File: config.mk
export PLATFORM = asap7
export DESIGN_NAME = adc_avg_decimator
export DESIGN_NICKNAME = d
export VERILOG_FILES = /design/src/rtl/adc_avg_decimator.sv
export SDC_FILE = /design/constraint.sdc
export NUM_CORES = 1
export LEC_CHECK = 0
export ABC_AREA = 1
export BUFFER_PORTS_ARGS = -buffer_cell BUFx2_ASAP7_75t_R
export CAP_MARGIN = 10
export CORE_ASPECT_RATIO = 1.75
export CORE_MARGIN = 1.5
export CORE_UTILIZATION = 40
export CORNER = BC
export CTS_CLUSTER_SIZE = 14
export DETAILED_ROUTE_END_ITERATION = 12
export SLEW_MARGIN = 20
export SYNTH_ARGS = -nofsm -noshare
export SYNTH_HDL_FRONTEND = slang
export SYNTH_SLANG_ARGS = --single-unit
File: constraint.sdc
# times in ps, capacitances in fF
create_clock -name aclk -period 720 [get_ports aclk]
set_clock_uncertainty 5 [all_clocks]
set_input_delay 72 -clock aclk [delete_from_list [all_inputs] [get_ports aclk]]
set_output_delay 72 -clock aclk [all_outputs]
set_load 3 [all_outputs]
File: src/rtl/adc_avg_decimator.sv
// ---------------------------------------------------------------------------
// adc_avg_decimator
//   Block-averages 2^L consecutive signed ADC samples into one output sample
//   (boxcar decimation by 2^L) and frames the output stream with tlast every
//   cfg_frame_len outputs.
//
// Ports
//   aclk, aresetn   clock, asynchronous active-low reset
//   cfg_enable      1 = average and emit, 0 = drop input and clear accumulation
//   cfg_log2_avg    averaging exponent L (clamped to MAX_LOG2)
//   cfg_frame_len   outputs per frame (0 behaves as 1)
//   s_axis_*        32-bit conversion words, sample in [IN_WIDTH-1:0]
//   m_axis_*        averaged sample, sign-extended to 32 bits, framed by tlast
//   overrun         sticky: a closing sample was stalled by a full output reg
// ---------------------------------------------------------------------------
module adc_avg_decimator #(
   parameter int IN_WIDTH = 24,
   parameter int MAX_LOG2 = 8
) (
   input  logic        aclk,
   input  logic        aresetn,
   input  logic        cfg_enable,
   input  logic [3:0]  cfg_log2_avg,
   input  logic [15:0] cfg_frame_len,
   input  logic [31:0] s_axis_tdata,
   input  logic        s_axis_tvalid,
   output logic        s_axis_tready,
   output logic [31:0] m_axis_tdata,
   output logic        m_axis_tvalid,
   input  logic        m_axis_tready,
   output logic        m_axis_tlast,
   output logic        overrun
);

   localparam int ACC_W = IN_WIDTH + MAX_LOG2;
   localparam int CNT_W = (MAX_LOG2 > 0) ? MAX_LOG2 : 1;

   logic [3:0]              l_lat;
   logic [CNT_W-1:0]        cnt;
   logic signed [ACC_W-1:0] acc;
   logic [15:0]             frame_cnt;
   logic [15:0]             frame_len_lat;

   logic [3:0]              l_cfg;
   logic [3:0]              l_eff;
   logic [CNT_W-1:0]        block_max;
   logic                    block_last;
   logic                    accept;
   logic                    close_blk;
   logic signed [ACC_W-1:0] x_ext;
   logic signed [ACC_W-1:0] sum;
   logic signed [ACC_W-1:0] avg;
   logic [31:0]             result;
   logic [15:0]             frame_len_eff;
   logic                    frame_end;
   logic                    unused_bits;

   assign l_cfg = (cfg_log2_avg > 4'(MAX_LOG2)) ? 4'(MAX_LOG2) : cfg_log2_avg;

   // The first sample of a block is the one that latches L, so that sample
   // must already be judged against the incoming configuration (L=0 closes
   // the block on its very first sample).
   assign l_eff      = (cnt == '0) ? l_cfg : l_lat;
   assign block_max  = CNT_W'((32'd1 << l_eff) - 32'd1);
   assign block_last = (cnt == block_max);

   assign s_axis_tready = cfg_enable ? !(block_last && m_axis_tvalid && !m_axis_tready) : 1'b1;
   assign accept        = s_axis_tvalid && s_axis_tready;
   assign close_blk     = cfg_enable && accept && block_last;

   assign x_ext  = {{MAX_LOG2{s_axis_tdata[IN_WIDTH-1]}}, s_axis_tdata[IN_WIDTH-1:0]};
   assign sum    = ((cnt == '0) ? '0 : acc) + x_ext;
   assign avg    = sum >>> l_eff;
   // The average of IN_WIDTH-bit samples always fits in IN_WIDTH bits.
   assign result = {{(32-IN_WIDTH){avg[IN_WIDTH-1]}}, avg[IN_WIDTH-1:0]};

   // Frame length is captured at the start of each frame; the first output of
   // a frame must therefore use the live configuration.
   assign frame_len_eff = (frame_cnt == 16'd0) ?
                          ((cfg_frame_len == 16'd0) ? 16'd1 : cfg_frame_len) :
                          frame_len_lat;
   assign frame_end     = (frame_cnt == frame_len_eff - 16'd1);

   assign unused_bits = &{1'b0, s_axis_tdata[31:IN_WIDTH], avg[ACC_W-1:IN_WIDTH]};

   // NOTE: state uses non-blocking assignments so every flop samples the
   // pre-edge values of the others, independent of statement order.
   always_ff @(posedge aclk or negedge aresetn) begin
      if (!aresetn) begin
         l_lat         <= '0;
         cnt           <= '0;
         acc           <= '0;
         frame_cnt     <= '0;
         frame_len_lat <= '0;
         m_axis_tdata  <= '0;
         m_axis_tvalid <= 1'b0;
         m_axis_tlast  <= 1'b0;
         overrun       <= 1'b0;
      end else begin
         if (s_axis_tvalid && !s_axis_tready)
            overrun <= 1'b1;

         if (!cfg_enable) begin
            cnt       <= '0;
            acc       <= '0;
            frame_cnt <= '0;
         end else if (accept) begin
            if (cnt == '0)
               l_lat <= l_cfg;
            acc <= sum;
            cnt <= block_last ? '0 : cnt + 1'b1;
         end

         // A block can only close when the output reg is empty or draining
         // this cycle, so a load never overwrites an undelivered sample.
         if (close_blk) begin
            m_axis_tdata  <= result;
            m_axis_tvalid <= 1'b1;
            m_axis_tlast  <= frame_end;
            if (frame_cnt == 16'd0)
               frame_len_lat <= frame_len_eff;
            frame_cnt <= frame_end ? 16'd0 : frame_cnt + 16'd1;
         end else if (m_axis_tvalid && m_axis_tready) begin
            m_axis_tvalid <= 1'b0;
            m_axis_tlast  <= 1'b0;
         end
      end
   end

endmodule

; ---- After elaboration in Yosys (flattened, before gate mapping)
; Index checks and enable logic that the tools add are counted.
; W data, S select, Z words.
[word_totals]
word_cells = 54
in_bits = 57
ff_bits = 103
out_inout_bits = 36
[op_classes]
addsub = 5
n_eq_ne = 4
n_lt_le_gt_ge = 1
shifts = 2
reduce_logical = 16
muxes = 17
[op_table]
columns = cell, count
row1 = $mux W32, 3
row2 = $mux W16, 5
row3 = $add A32 B32 Y32, 1
row4 = $logic_not A16 Y1, 2
row5 = $sshr A32 B4 Y24, 1
row6 = $mux W8, 3
row7 = $add A16 B1 Y16 const B, 1
row8 = $eq A16 B16 Y1, 1
row9 = $sub A16 B1 Y16 const B, 1
row10 = $add A8 B1 Y8 const B, 1
row11 = $eq A8 B8 Y1, 1
row12 = $logic_not A8 Y1, 1
row13 = $mux W4, 2
row14 = $shl A1 B4 Y8 const A, 1
row15 = $sub A8 B1 Y8 const B, 1
row16 = $logic_and A1 B1 Y1, 7
row17 = $gt A4 B4 Y1 const B, 1
row18 = $mux W1, 4
row19 = $ne A2 B1 Y1 const B, 2
row20 = $reduce_and A2 Y1, 2
row21 = $logic_not A1 Y1, 3
row22 = $reduce_bool A2 Y1, 1

; ---- Depth between registers and ports, before layout
; Gate-level depths: netlist of run 1.
[depth]
ltp_word = 14
ltp_mapped = 20
depth_no_buf = 19

; ---- Worst setup path after synthesis of run 1
; No wires, ideal clock.
[synth_timing]
kind = register to register
start = register cnt[0]
end = register m_axis_tdata[14]
t_arrival_ps = 347.5
synth_period_minus_slack_ps = 367.7
t_required_ps = 699.9
n_path_buf = 2
path_stages_with_launch = 19
path_slack_ps = 352.3
setup_time_ps = 15.1
cell_sequence = DFFASRHQNx1 NAND2x2 NOR2x2 BUFx6f BUFx6f AOI21x1 XOR2x2 NOR2x2 NAND2x1 AOI21x1 NAND2x1 NAND2x1 XOR2x2 NOR2x1 OAI21x1 AOI21x1 AOI21x1 OAI21x1 OAI21x1
[synth_via]
elab_chain_len = 12
word_cells_on_any_way = 15
cone_classes = add/sub (2) / eq/ne (1) / shift (2) / mux (3) / reduce/logical (7)
[synth_rtl]
columns = item, line_no
row1 = start: declaration, 39  ; logic [CNT_W-1:0] cnt;
row2 = start signal: assignment, 111  ; cnt <= block_last ? '0 : cnt + 1'b1;
row3 = $logic_not A8 Y1, "63, 72"
row4 = $mux W4, n/a
row5 = $shl A1 B4 Y8, 64  ; assign block_max = CNT_W'((32'd1 << l_eff) - 32'd1);
row6 = $sub A8 B1 Y8, 64
row7 = $eq A8 B8 Y1, 65  ; assign block_last = (cnt == block_max);
row8 = $logic_and A1 B1 Y1 (2 in a row), 67  ; assign s_axis_tready = cfg_enable ? !(block_last && m_axis_tvalid && !m_axis_tready) : 1'b1;
row9 = $logic_not A1 Y1, 67
row10 = $mux W1, 67
row11 = $logic_and A1 B1 Y1, 68  ; assign accept = s_axis_tvalid && s_axis_tready;
row12 = $logic_and A1 B1 Y1 (2 in a row), 69  ; assign close_blk = cfg_enable && accept && block_last;
row13 = end signal: assignment, 117  ; m_axis_tdata <= result;
row14 = end: declaration, 28  ; output logic [31:0] m_axis_tdata,
; Several ways; a longest one is shown, not always the timed one.
; A chain may end at the register's enable or synchronous reset.

; ---- Worst setup path after layout of run 1
[layout_timing]
start = register cnt[4]
end = register cnt[3]
[layout_via]
elab_chain_len = 11
word_cells_on_any_way = 14
cone_classes = add/sub (1) / eq/ne (2) / shift (1) / mux (5) / reduce/logical (5)
[layout_rtl]
columns = item, line_no
row1 = $logic_not A8 Y1, 63  ; assign l_eff = (cnt == '0) ? l_cfg : l_lat;
row2 = $mux W4, n/a
row3 = $shl A1 B4 Y8, 64
row4 = $sub A8 B1 Y8, 64
row5 = $eq A8 B8 Y1 (*), 65
row6 = $logic_and A1 B1 Y1 (2 in a row), 67
row7 = $logic_not A1 Y1, 67
row8 = $mux W1, 67
row9 = $logic_and A1 B1 Y1, 68
row10 = $ne A2 B1 Y1 (no source line), n/a
; Mark *: on every way between the ends. The rest lies on a longest branch, timed or not. The select of a mux whose other input is x is not followed.

==> impl_metrics.sql, run 1 <==
INSERT INTO impl_metrics (metric_group, metric, value, unit) VALUES
('drt', 'avgViaCountPerCell', '6.83', ''),
('die', 'design.die.area', '595', 'µm²'),
('clock_network', 'cts-resized-gates', '0', ''),
('worst_setup_path', 'timing.critical_path.fanout_max', '35', ''),
('grt', 'first_global_vias', '12510', ''),
('clock_network', 'clock-root-buffer', 'BUFx8_ASAP7_75t_R', ''),
('die', 'die_h', '31.2', 'µm'),
('synth', 'synth-adder-area-share', '0', '%'),
('timing', 'final.setup.tns', '0', 'ps'),
('clock_network', 'postCtsSetupBuffers', '0', ''),
('synth', 'postSynthRegisterBits', '103', ''),
('worst_setup_path', 'crit_cells', '19', ''),
('worst_setup_path', 'worstRegToRegCells', '19', ''),
('clock_network', 'cts_num_sinks', '103', ''),
('power_and_ir_drop', 'ir_drop', '3.52', 'mV'),
('worst_setup_path', 'cpMaxStageDelayCell', 'DFFASRHQNx1_ASAP7_75t_R', ''),
('worst_setup_path', 'start_kind', 'flop', ''),
('worst_setup_path', 'rr_startpoint', 'cnt[4]', ''),
('timing', 'max_clock_freq', '1.94', 'GHz'),
('place', 'place_ws', '200', 'ps'),
('place', 'placed_cells_incl_taps', '1867', ''),
('finish', 'fin_cells', '1885', ''),
('die', 'floorplan.io_pins', '93', ''),
('finish', 'fin_nets', '1731', ''),
('timing', 'slew_of_the_pin_with_the_lowest_slew_margin', '185', 'ps'),
('clock_network', 'htreeDepth', '3', ''),
('power_and_ir_drop', 'p_int', '0.810', 'mW'),
('power_and_ir_drop', 'total_switching_power', '0.991', 'mW'),
('worst_setup_path', 'cp_num_buf_inv', '5', ''),
('worst_setup_path', 'cpLargestDelayFamily', 'simple AND/OR/NAND/NOR gates', ''),
('place', 'final_estimated_routing_congestion_in_global_placement', '0.579', ''),
('power_and_ir_drop', 'clockPowerShare', '9.0', '%'),
('timing', 'layout_worst_path_cycle_share', '71.5', '%'),
('hold_path', 'hold_class', 'input port to async pin', ''),
('synth', 'netlist.area_leader.share', '21.6', '%'),
('drt', 'totalWireLength', '4.17', 'mm'),
('grt', 'global_router_s_overall_resource_usage', '8.66', '%'),
('worst_setup_path', 'reg2reg_to', 'cnt[3]', ''),
('place', 'post-dp-hpwl', '3.57', 'mm'),
('timing', 'setup_viol_count_final', '0', ''),
('worst_setup_path', 'cp_cell_sequence', 'NAND2x2 > NOR2x2 > NAND2x1 > NOR2x1 > INVx1 > OA21x2 > BUFx3 > NOR2x1 > AO21x1 > AND2x2 > AOI21x1 > INVx1 > NAND2x1 > OA21x2 > NOR2x1 > INVx1 > BUFx3 > AO21x1 > AND2x2', ''),
('clock_network', 'clock_tree.buffer_depth', '2', ''),
('timing', 'postLayoutSetupSlackWorst', '205', 'ps'),
('worst_setup_path', 'worst_setup_path_end_kind', 'flop', ''),
('synth', 'post_synth_inst_count', '1525', ''),
('clock_network', 'clk_slew_on_worst_s_h_paths', '16', 'ps'),
('synth', 'synth-compound-area-share', '33.9', '%'),
('status', 'status', 'finished clean', ''),
('power_and_ir_drop', 'power.density_cell_area', '9190', 'nW/µm²'),
('synth', 'yosys_most_used_dff', 'DFFASRHQNx1_ASAP7_75t_R', ''),
('grt', 'grt_overflow', '0', ''),
('timing', 'worst_slew_margin_rel', '42.1', '%'),
('drt', 'drt_iter0_markers', '179', ''),
('synth', 'synth-warning-count', '1', ''),
('timing', 'finalHoldViolations', '0', ''),
('synth', 'synth_simple_gate_area_share', '28.2', '%'),
('drt', 'wl_per_cell', '2.21', 'µm'),
('worst_setup_path', 'critical_path_required', '747', 'ps'),
('drt', 'ant_nets', '0', ''),
('die', 'chipWidth', '19.1', 'µm'),
('clock_network', 'tritoncts.num_buffers', '9', ''),
('finish', 'synthToLayoutAreaGrowth', '8.20', '%'),
('synth', 'parity_gate_share_of_the_synthesized_area_counting_xor_and_xnor_cells', '7.98', '%'),
('worst_setup_path', 'critical_path.max_stage_delay', '58', 'ps'),
('worst_setup_path', 'r2r_setup_slack', '205', 'ps'),
('finish', 'drive_gt1_share', '18.3', '%'),
('synth', 'main_combinational_cell_family_by_area_after_synthesis', 'compound AO/OA/AOI/OAI gates', ''),
('synth', 'seq_area_frac_synth', '21.6', '%'),
('clock_network', 'cts_tree', 'built', ''),
('place', 'port-buffer-count', '84', ''),
('power_and_ir_drop', 'power.share.combinational', '74.1', '%');
[sequential cells by signal (all words and copies together), names as in the netlist]
name and cells:
m_axis_tdata 24, l_lat 4, frame_len_lat 16, acc 32, frame_cnt 16, overrun 1, cnt 8, m_axis_tlast 1
m_axis_tvalid 1
[final cells by class]
class                           instances  area [µm²]
Fill cell                            2442         250
Multi-Input combinational cell       1150         127
Sequential cell                       103        39.0
Inverter                              207        9.16
Timing Repair Buffer                  100        7.99
Tap cell                              206        6.01
Tie cell                              103        4.51
Clock buffer                           13        2.13
Clock inverter                          3       0.292
[stage by stage]
stage                     power [mW]  cell area [µm²]  hold slack, ps  util (%)
after floorplan                 1.51              186            30.8         -
after global routing            1.88              196            29.0      43.9
final                           1.80              196            30.6      43.9
after global placement          1.64              193            32.4      43.3
after detailed placement        1.65              193            32.8      43.3
after CTS                       1.81              195            33.2      43.8
[how the worst max path moves through the flow]
stage                     startpoint          endpoint  slack (ps)
after floorplan               cnt[0]  m_axis_tdata[14]         352
after global placement        cnt[4]            cnt[3]         199
after detailed placement      cnt[4]            cnt[3]         200
after CTS                     cnt[4]            cnt[3]         195
after global routing          cnt[4]            cnt[3]         173
final                         cnt[4]            cnt[3]         205
[power by group through the flow]
stage	Sequential, mW	Clock [mW]	Combinational (mW)
after floorplan	0.304	0	1.20
after global placement	0.310	0	1.33
after detailed placement	0.311	0	1.34
after CTS	0.307	0.163	1.34
after global routing	0.309	0.169	1.40
final	0.306	0.162	1.33
[cell families (layout without fill, tap and decap cells)]
kind of cell           Yosys count  count (layout)
AO/OA/AOI/OAI                  537             537
XOR/XNOR                        90              90
buffers and inverters          271             323
flip-flops                     103             103
other                            1             103
AND/OR/NAND/NOR                523             523
[layout by cell type (no fill, tap or decap), drive strengths merged, types with 8 or more instances in the layout]
cell,netlist,layout
NAND2,233,233
AND3,13,13
TIEHI,1,103
DFFASRHQN,103,103
AO22,8,8
AND2,28,28
AND4,10,10
NOR3,12,12
BUF,64,113
OAI22,21,21
OAI21,190,190
AO21,64,64
XOR2,74,74
AOI21,220,220
NOR2,189,189
NAND3,32,32
OA21,29,29
XNOR2,16,16
INV,207,210
[per-layer routing]
layer	global-route usage [%]	vias up	wire length (µm)
M5	2.32	0	133
M6	0	0	0
M2	16.1	7274	1370
M7	0	-	0
M3	21.4	386	2490
M1	-	5152	-
M4	1.32	66	184
[cell usage after synthesis, types with 2 or more instances]
cell	instances
BUFx12f_ASAP7_75t_R	2
OR2x2_ASAP7_75t_R	2
AOI211x1_ASAP7_75t_R	3
XNOR2x2_ASAP7_75t_R	16
AO21x1_ASAP7_75t_R	63
XOR2x1_ASAP7_75t_R	2
BUFx2_ASAP7_75t_R	40
INVx1_ASAP7_75t_R	200
AOI21x1_ASAP7_75t_R	220
AND3x1_ASAP7_75t_R	13
AND4x2_ASAP7_75t_R	3
NAND2x1_ASAP7_75t_R	221
NOR2x1_ASAP7_75t_R	170
OAI22x1_ASAP7_75t_R	21
AO22x1_ASAP7_75t_R	8
NOR2x2_ASAP7_75t_R	19
NOR3x1_ASAP7_75t_R	12
BUFx6f_ASAP7_75t_R	10
INVx2_ASAP7_75t_R	7
AND2x2_ASAP7_75t_R	28
BUFx3_ASAP7_75t_R	9
AND4x1_ASAP7_75t_R	7
DFFASRHQNx1_ASAP7_75t_R	103
NAND2x2_ASAP7_75t_R	12
XOR2x2_ASAP7_75t_R	72
OAI21x1_ASAP7_75t_R	190
OA21x2_ASAP7_75t_R	29
NAND3x1_ASAP7_75t_R	32
(Power assumes the default switching activity.)
==> run 2: changes to the inputs <==
- clock period: 720 -> 478 ps (I/O delays scaled with it)
==> impl_metrics.sql, run 2 (synthesized netlist as in run 1, its figures left out) <==
INSERT INTO impl_metrics (metric_group, metric, value, unit) VALUES
('place', 'final_estimated_routing_congestion_in_global_placement', '0.559', ''),
('drt', 'avgViaCountPerCell', '6.80', ''),
('drt', 'drc', '0', ''),
('worst_setup_path', 'rr_startpoint', 'cnt[4]', ''),
('grt', 'first_global_vias', '12448', ''),
('die', 'chipWidth', '19.1', 'µm'),
('worst_setup_path', 'critical_path.max_stage_delay', '58', 'ps'),
('drt', 'totalWireLength', '4.08', 'mm'),
('place', 'post-dp-hpwl', '3.56', 'mm'),
('drt', 'wl_m2', '1.34', 'mm'),
('die', 'floorplan.io_pins', '93', ''),
('place', 'placed_cell_area', '194', 'µm²'),
('worst_setup_path', 'cp_num_buf_inv', '3', ''),
('drt', 'drt_iter0_markers', '177', ''),
('finish', 'most_frequent_standard_cell_in_the_layout_excluding_fill_and_tap_cells', 'NAND2x1_ASAP7_75t_R', ''),
('place', 'port-buffer-count', '84', ''),
('worst_setup_path', 'cpLargestDelayFamily', 'simple AND/OR/NAND/NOR gates', ''),
('timing', 'worst_slew_margin_rel', '36.2', '%'),
('clock_network', 'clk_slew_on_worst_s_h_paths', '18', 'ps'),
('finish', 'fin_cells', '1889', ''),
('timing', 'layout_worst_path_cycle_share', '95.5', '%'),
('run', 'max_cap_violations', '0', ''),
('status', 'status', 'finished clean', ''),
('finish', 'layout.filler_cells', '2484', ''),
('timing', 'max_clock_freq', '2.19', 'GHz'),
('worst_setup_path', 'reg2reg_to', 'm_axis_tdata[14]', ''),
('die', 'initial_util', '40.6', '%'),
('clock_network', 'postCtsSetupBuffers', '0', ''),
('timing', 'final.setup.tns', '0', 'ps'),
('finish', 'most-common-layout-cells', 'NAND2x1_ASAP7_75t_R, AOI21x1_ASAP7_75t_R, INVx1_ASAP7_75t_R', ''),
('clock_network', 'clock-root-buffer', 'BUFx8_ASAP7_75t_R', ''),
('drt', 'ant_nets', '0', ''),
('power_and_ir_drop', 'power_leakage', '108', 'nW'),
('clock_network', 'insertion_delay', '45', 'ps'),
('worst_setup_path', 'r2r_setup_slack', '22', 'ps'),
('grt', 'grt_pass1_wl', '6.44', 'mm'),
('timing', 'setup_viol_count_final', '0', ''),
('finish', 'synthToLayoutAreaGrowth', '8.17', '%'),
('worst_setup_path', 'worstRegToRegCells', '18', ''),
('finish', 'antenna-diode-count', '0', ''),
('finish', 'postLayoutCellArea', '196', 'µm²'),
('finish', 'largest_registers_ranked_by_flip_flop_count', 'acc (32), m_axis_tdata (24)', ''),
('worst_setup_path', 'start_kind', 'flop', ''),
('clock_network', 'clock_tree.buffer_depth', '2', ''),
('worst_setup_path', 'worst_setup_path_end_kind', 'flop', ''),
('finish', 'regMostFlops', 'acc', ''),
('worst_setup_path', 'timing.setup.critical_path_class', 'flop to flop', ''),
('worst_setup_path', 'timing.critical_path.fanout_max', '22', ''),
('timing', 'slew_of_the_pin_with_the_lowest_slew_margin', '204', 'ps'),
('timing', 'post-route-min-period', '456', 'ps'),
('timing', 'report.final.slew_viol_count', '0', ''),
('die', 'core', '446', 'µm²'),
('die', 'row_count', '103', ''),
('worst_setup_path', 'cpMaxStageDelayCell', 'DFFASRHQNx1_ASAP7_75t_R', ''),
('die', 'die_h', '31.2', 'µm'),
('timing', 'rsz0062_at_grt', 'false', ''),
('die', 'design.die.area', '595', 'µm²'),
('grt', 'pin_count_of_the_biggest_net_entering_global_routing', '91', ''),
('drt', 'm3_wirelength', '2.44', 'mm'),
('clock_network', 'cts_hold_bufs', '0', ''),
('place', 'placed_cells_incl_taps', '1874', ''),
('power_and_ir_drop', 'ir_drop', '5.62', 'mV'),
('hold_path', 'hold_class', 'input port to async pin', ''),
('clock_network', 'cts-resized-gates', '0', ''),
('drt', 'detailroute.via_count', '12841', ''),
('finish', 'fin_nets', '1736', ''),
('finish', 'largest_reg_flops', '32', ''),
('worst_setup_path', 'critical_path_arrival', '481', 'ps'),
('finish', 'drive_gt1_share', '18.5', '%'),
('power_and_ir_drop', 'power.density_cell_area', '13700', 'nW/µm²'),
('clock_network', 'cts_tree', 'built', ''),
('drt', 'wl_per_cell', '2.16', 'µm'),
('clock_network', 'tritoncts.num_buffers', '9', ''),
('grt', 'global_router_s_overall_resource_usage', '8.44', '%'),
('grt', 'grt_overflow', '0', ''),
('drt', 'routed_length_on_m4', '188', 'µm'),
('clock_network', 'cts_num_sinks', '103', ''),
('clock_network', 'htreeDepth', '3', ''),
('worst_setup_path', 'cp_cell_sequence', 'NAND2x2 > NOR2x2 > BUFx6f > AOI21x1 > XOR2x2 > NAND2x1 > NOR2x1 > INVx1 > NOR2x1 > NAND2x1 > NAND2x1 > NOR3x1 > OAI21x1 > INVx1 > OAI21x1 > NAND3x1 > AOI21x1 > OAI21x1', ''),
('timing', 'finalHoldViolations', '0', ''),
('worst_setup_path', 'critical_path_required', '503', 'ps'),
('drt', 'drt_pass1_iterations', '4', '');
run 2: changes by cell type in the layout (fill, tap and decap cells not counted):
cell / previous run / this run
INVx5_ASAP7_75t_R: 2 / 0
BUFx8_ASAP7_75t_R: 10 / 9
BUFx12_ASAP7_75t_R: 1 / 0
BUFx2_ASAP7_75t_R: 86 / 87
BUFx3_ASAP7_75t_R: 14 / 15
INVx4_ASAP7_75t_R: 1 / 2
INVx3_ASAP7_75t_R: 0 / 1
BUFx6f_ASAP7_75t_R: 0 / 6
BUFx16f_ASAP7_75t_R: 2 / 0
run 2: final cells by class:
type	instances	area, µm²	share of cell area (%)
Clock buffer	12	1.79	0.915
Clock inverter	3	0.248	0.126
Inverter	207	9.16	4.67
Multi-Input combinational cell	1150	127	64.8
Sequential cell	103	39.0	19.9
Tap cell	206	6.01	3.07
Tie cell	103	4.51	2.30
Timing Repair Buffer	105	8.31	4.24
run 2: worst max-delay path by stage:
stage / endpoint / slack (ps) / from / depth (start not counted)
after global placement: l_lat[0] / 36 / cnt[0] / 16
after detailed placement: m_axis_tdata[20] / 36 / cnt[0] / 18
after CTS: l_lat[3] / 33 / cnt[0] / 16
after global routing: m_axis_tdata[20] / 12 / cnt[0] / 18
final: m_axis_tdata[14] / 22 / cnt[4] / 18
after floorplan: m_axis_tdata[14] / 110 / cnt[0] / 18
run 2: report_power, final:
group / switching [mW] / leakage, nW / internal (mW) / total [mW]
Sequential: 0.0630 / 11.3 / 0.398 / 0.461
Clock: 0.115 / 1.68 / 0.0970 / 0.212
Combinational: 1.31 / 94.6 / 0.709 / 2.01
run 2: routing by layer:
metal	vias up	GRT usage, %	share of wire (%)
M7	-	0	0
M6	0	0	0
M5	0	2.09	2.9
M4	57	1.35	4.6
M3	381	20.9	60
M2	7242	15.7	33
M1	5161	-	-
run 2: stage by stage:
step	setup slack, ps	utilization [%]	power (mW)	hold WS (ps)
5_1_grt	11.5	43.9	2.80	1.80
2_1_floorplan	110	-	2.27	25.9
6_report	21.6	43.9	2.69	3.67
4_1_cts	33.3	43.9	2.70	0.743
3_3_place_gp	36.4	43.5	2.48	32.2
3_5_place_dp	36.3	43.5	2.49	32.4
==> run 3: changes to the inputs <==
- PLACE_DENSITY_LB_ADDON: default -> 0.2
==> impl_metrics.sql, run 3 (synthesized netlist as in run 1, its figures left out) <==
INSERT INTO impl_metrics (metric_group, metric, value, unit) VALUES
('timing', 'post-route-min-period', '440', 'ps'),
('timing', 'rsz0062_at_grt', 'false', ''),
('grt', 'pin_count_of_the_biggest_net_entering_global_routing', '59', ''),
('drt', 'routed_length_on_m4', '174', 'µm'),
('drt', 'avgViaCountPerCell', '6.78', ''),
('finish', 'most_frequent_standard_cell_in_the_layout_excluding_fill_and_tap_cells', 'NAND2x1_ASAP7_75t_R', ''),
('finish', 'largest_reg_flops', '32', ''),
('die', 'floorplan.io_pins', '93', ''),
('worst_setup_path', 'worst_setup_path_end_kind', 'flop', ''),
('power_and_ir_drop', 'power_leakage', '108', 'nW'),
('worst_setup_path', 'critical_path_required', '504', 'ps'),
('clock_network', 'clock_tree.buffer_depth', '2', ''),
('finish', 'fin_nets', '1736', ''),
('drt', 'drt_iter0_markers', '111', ''),
('finish', 'most-common-layout-cells', 'NAND2x1_ASAP7_75t_R, AOI21x1_ASAP7_75t_R, INVx1_ASAP7_75t_R', ''),
('worst_setup_path', 'timing.setup.critical_path_class', 'flop to flop', ''),
('clock_network', 'tritoncts.num_buffers', '9', ''),
('clock_network', 'cts-resized-gates', '0', ''),
('die', 'core', '446', 'µm²'),
('clock_network', 'clk_slew_on_worst_s_h_paths', '17', 'ps'),
('place', 'placed_cells_incl_taps', '1874', ''),
('grt', 'first_global_vias', '12318', ''),
('drt', 'ant_nets', '0', ''),
('place', 'port-buffer-count', '84', ''),
('die', 'row_count', '103', ''),
('timing', 'max_clock_freq', '2.27', 'GHz'),
('worst_setup_path', 'start_kind', 'flop', ''),
('worst_setup_path', 'cpMaxStageDelayCell', 'DFFASRHQNx1_ASAP7_75t_R', ''),
('finish', 'synthToLayoutAreaGrowth', '8.53', '%'),
('finish', 'drive_gt1_share', '18.6', '%'),
('drt', 'detailroute.via_count', '12819', ''),
('drt', 'm3_wirelength', '2.54', 'mm'),
('worst_setup_path', 'worstRegToRegCells', '18', ''),
('clock_network', 'htreeDepth', '3', ''),
('drt', 'totalWireLength', '4.18', 'mm'),
('clock_network', 'cts_num_sinks', '103', ''),
('die', 'chipWidth', '19.1', 'µm'),
('status', 'status', 'finished clean', ''),
('timing', 'finalHoldViolations', '0', ''),
('place', 'final_estimated_routing_congestion_in_global_placement', '0.622', ''),
('finish', 'regMostFlops', 'acc', ''),
('timing', 'report.final.slew_viol_count', '0', ''),
('place', 'placed_cell_area', '194', 'µm²'),
('worst_setup_path', 'cpLargestDelayFamily', 'simple AND/OR/NAND/NOR gates', ''),
('worst_setup_path', 'crit_cells', '18', ''),
('clock_network', 'cts_hold_bufs', '0', ''),
('power_and_ir_drop', 'ir_drop', '5.60', 'mV'),
('drt', 'wl_per_cell', '2.21', 'µm'),
('grt', 'global_router_s_overall_resource_usage', '8.60', '%'),
('power_and_ir_drop', 'power.density_cell_area', '13800', 'nW/µm²'),
('grt', 'grt_overflow', '0', ''),
('hold_path', 'hold_class', 'input port to flop', ''),
('grt', 'grt_pass1_wl', '6.51', 'mm'),
('die', 'initial_util', '40.6', '%'),
('timing', 'postLayoutSetupSlackWorst', '38.4', 'ps'),
('run', 'max_cap_violations', '0', ''),
('worst_setup_path', 'cp_cell_sequence', 'NAND2x2 > NOR2x2 > BUFx6f > AOI21x1 > XOR2x2 > NAND2x1 > NOR2x1 > INVx1 > NOR2x1 > NAND2x1 > NAND2x1 > NOR3x1 > OAI21x1 > INVx1 > OAI21x1 > NAND3x1 > AOI21x1 > OAI21x1', ''),
('clock_network', 'postCtsSetupBuffers', '0', ''),
('drt', 'drt_pass1_iterations', '4', ''),
('finish', 'layout.filler_cells', '2513', ''),
('timing', 'worst_slew_margin_rel', '27.4', '%'),
('timing', 'slew_of_the_pin_with_the_lowest_slew_margin', '232', 'ps'),
('hold_path', 'timing.hold.worst_path_depth', '3', ''),
('worst_setup_path', 'timing.critical_path.fanout_max', '28', ''),
('finish', 'postLayoutCoreUtil', '44.1', '%'),
('die', 'design.die.area', '595', 'µm²'),
('finish', 'postLayoutCellArea', '197', 'µm²'),
('clock_network', 'cts_tree', 'built', ''),
('timing', 'final.setup.tns', '0', 'ps'),
('drt', 'wl_m2', '1.35', 'mm'),
('drt', 'drc', '0', ''),
('worst_setup_path', 'critical_path_arrival', '466', 'ps'),
('clock_network', 'clock-root-buffer', 'BUFx8_ASAP7_75t_R', ''),
('finish', 'antenna-diode-count', '0', ''),
('place', 'post-dp-hpwl', '3.67', 'mm'),
('place', 'place_ws', '49.2', 'ps'),
('finish', 'largest_registers_ranked_by_flip_flop_count', 'acc (32), m_axis_tdata (24)', ''),
('clock_network', 'insertion_delay', '47', 'ps'),
('finish', 'fin_cells', '1890', ''),
('die', 'die_h', '31.2', 'µm'),
('worst_setup_path', 'cp_num_buf_inv', '3', ''),
('worst_setup_path', 'critical_path.max_stage_delay', '58', 'ps'),
('timing', 'setup_viol_count_final', '0', ''),
('timing', 'layout_worst_path_cycle_share', '92.0', '%');
==> run 3: final cells by class <==
class	count	area, µm²	share of cell area [%]
Clock buffer	10	1.65	0.838
Sequential cell	103	39.0	19.9
Timing Repair Buffer	105	8.31	4.23
Multi-Input combinational cell	1150	127	64.5
Inverter	207	9.16	4.66
Tap cell	206	6.01	3.06
Clock inverter	6	1.05	0.534
Tie cell	103	4.51	2.29
==> run 3: final timing paths <==
check / startpoint / endpoint / slack, ps
setup / recovery: cnt[4] / m_axis_tdata[22] / 38
setup reg to reg: cnt[4] / m_axis_tdata[22] / 38
hold reg to reg: overrun / overrun / 33
min in group asynchronous: aresetn / frame_len_lat[4] / 25
max in group asynchronous: aresetn / acc[22] / 312
hold / removal: cfg_frame_len[13] / frame_len_lat[13] / 11
==> run 3: worst reg2reg max path, delay by kind of cell, from the launching register on <==
kind            cells  stage delay, ps
simple gates        9             164
compound gates      5             105
xor+xnor            1              37
flops               1              58
buf+inv             3              57
==> run 3: layer usage <==
| metal | vias to the layer above | GRT usage, % | share of wire [%] |
|---|---|---|---|
| M7 | - | 0 | 0 |
| M6 | 0 | 0 | 0 |
| M5 | 0 | 2.10 | 2.8 |
| M4 | 55 | 1.32 | 4.2 |
| M3 | 372 | 21.7 | 61 |
| M2 | 7231 | 15.6 | 32 |
| M1 | 5161 | - | - |
==> run 3: power by group <==
group | internal [mW] | switching (mW) | leakage (nW) | total, mW
Clock | 0.0985 | 0.130 | 1.92 | 0.228
Combinational | 0.709 | 1.31 | 94.7 | 2.02
Sequential | 0.398 | 0.0592 | 11.3 | 0.457
==> run 3: per-stage QoR <==
| step | hold slack [ps] | power, mW |
|---|---|---|
| finish | 11.1 | 2.70 |
| floorplan | 25.9 | 2.27 |
| global route | 8.92 | 2.82 |
| global placement | 32.6 | 2.48 |
| CTS | 8.50 | 2.72 |
| detailed placement | 33.0 | 2.49 |
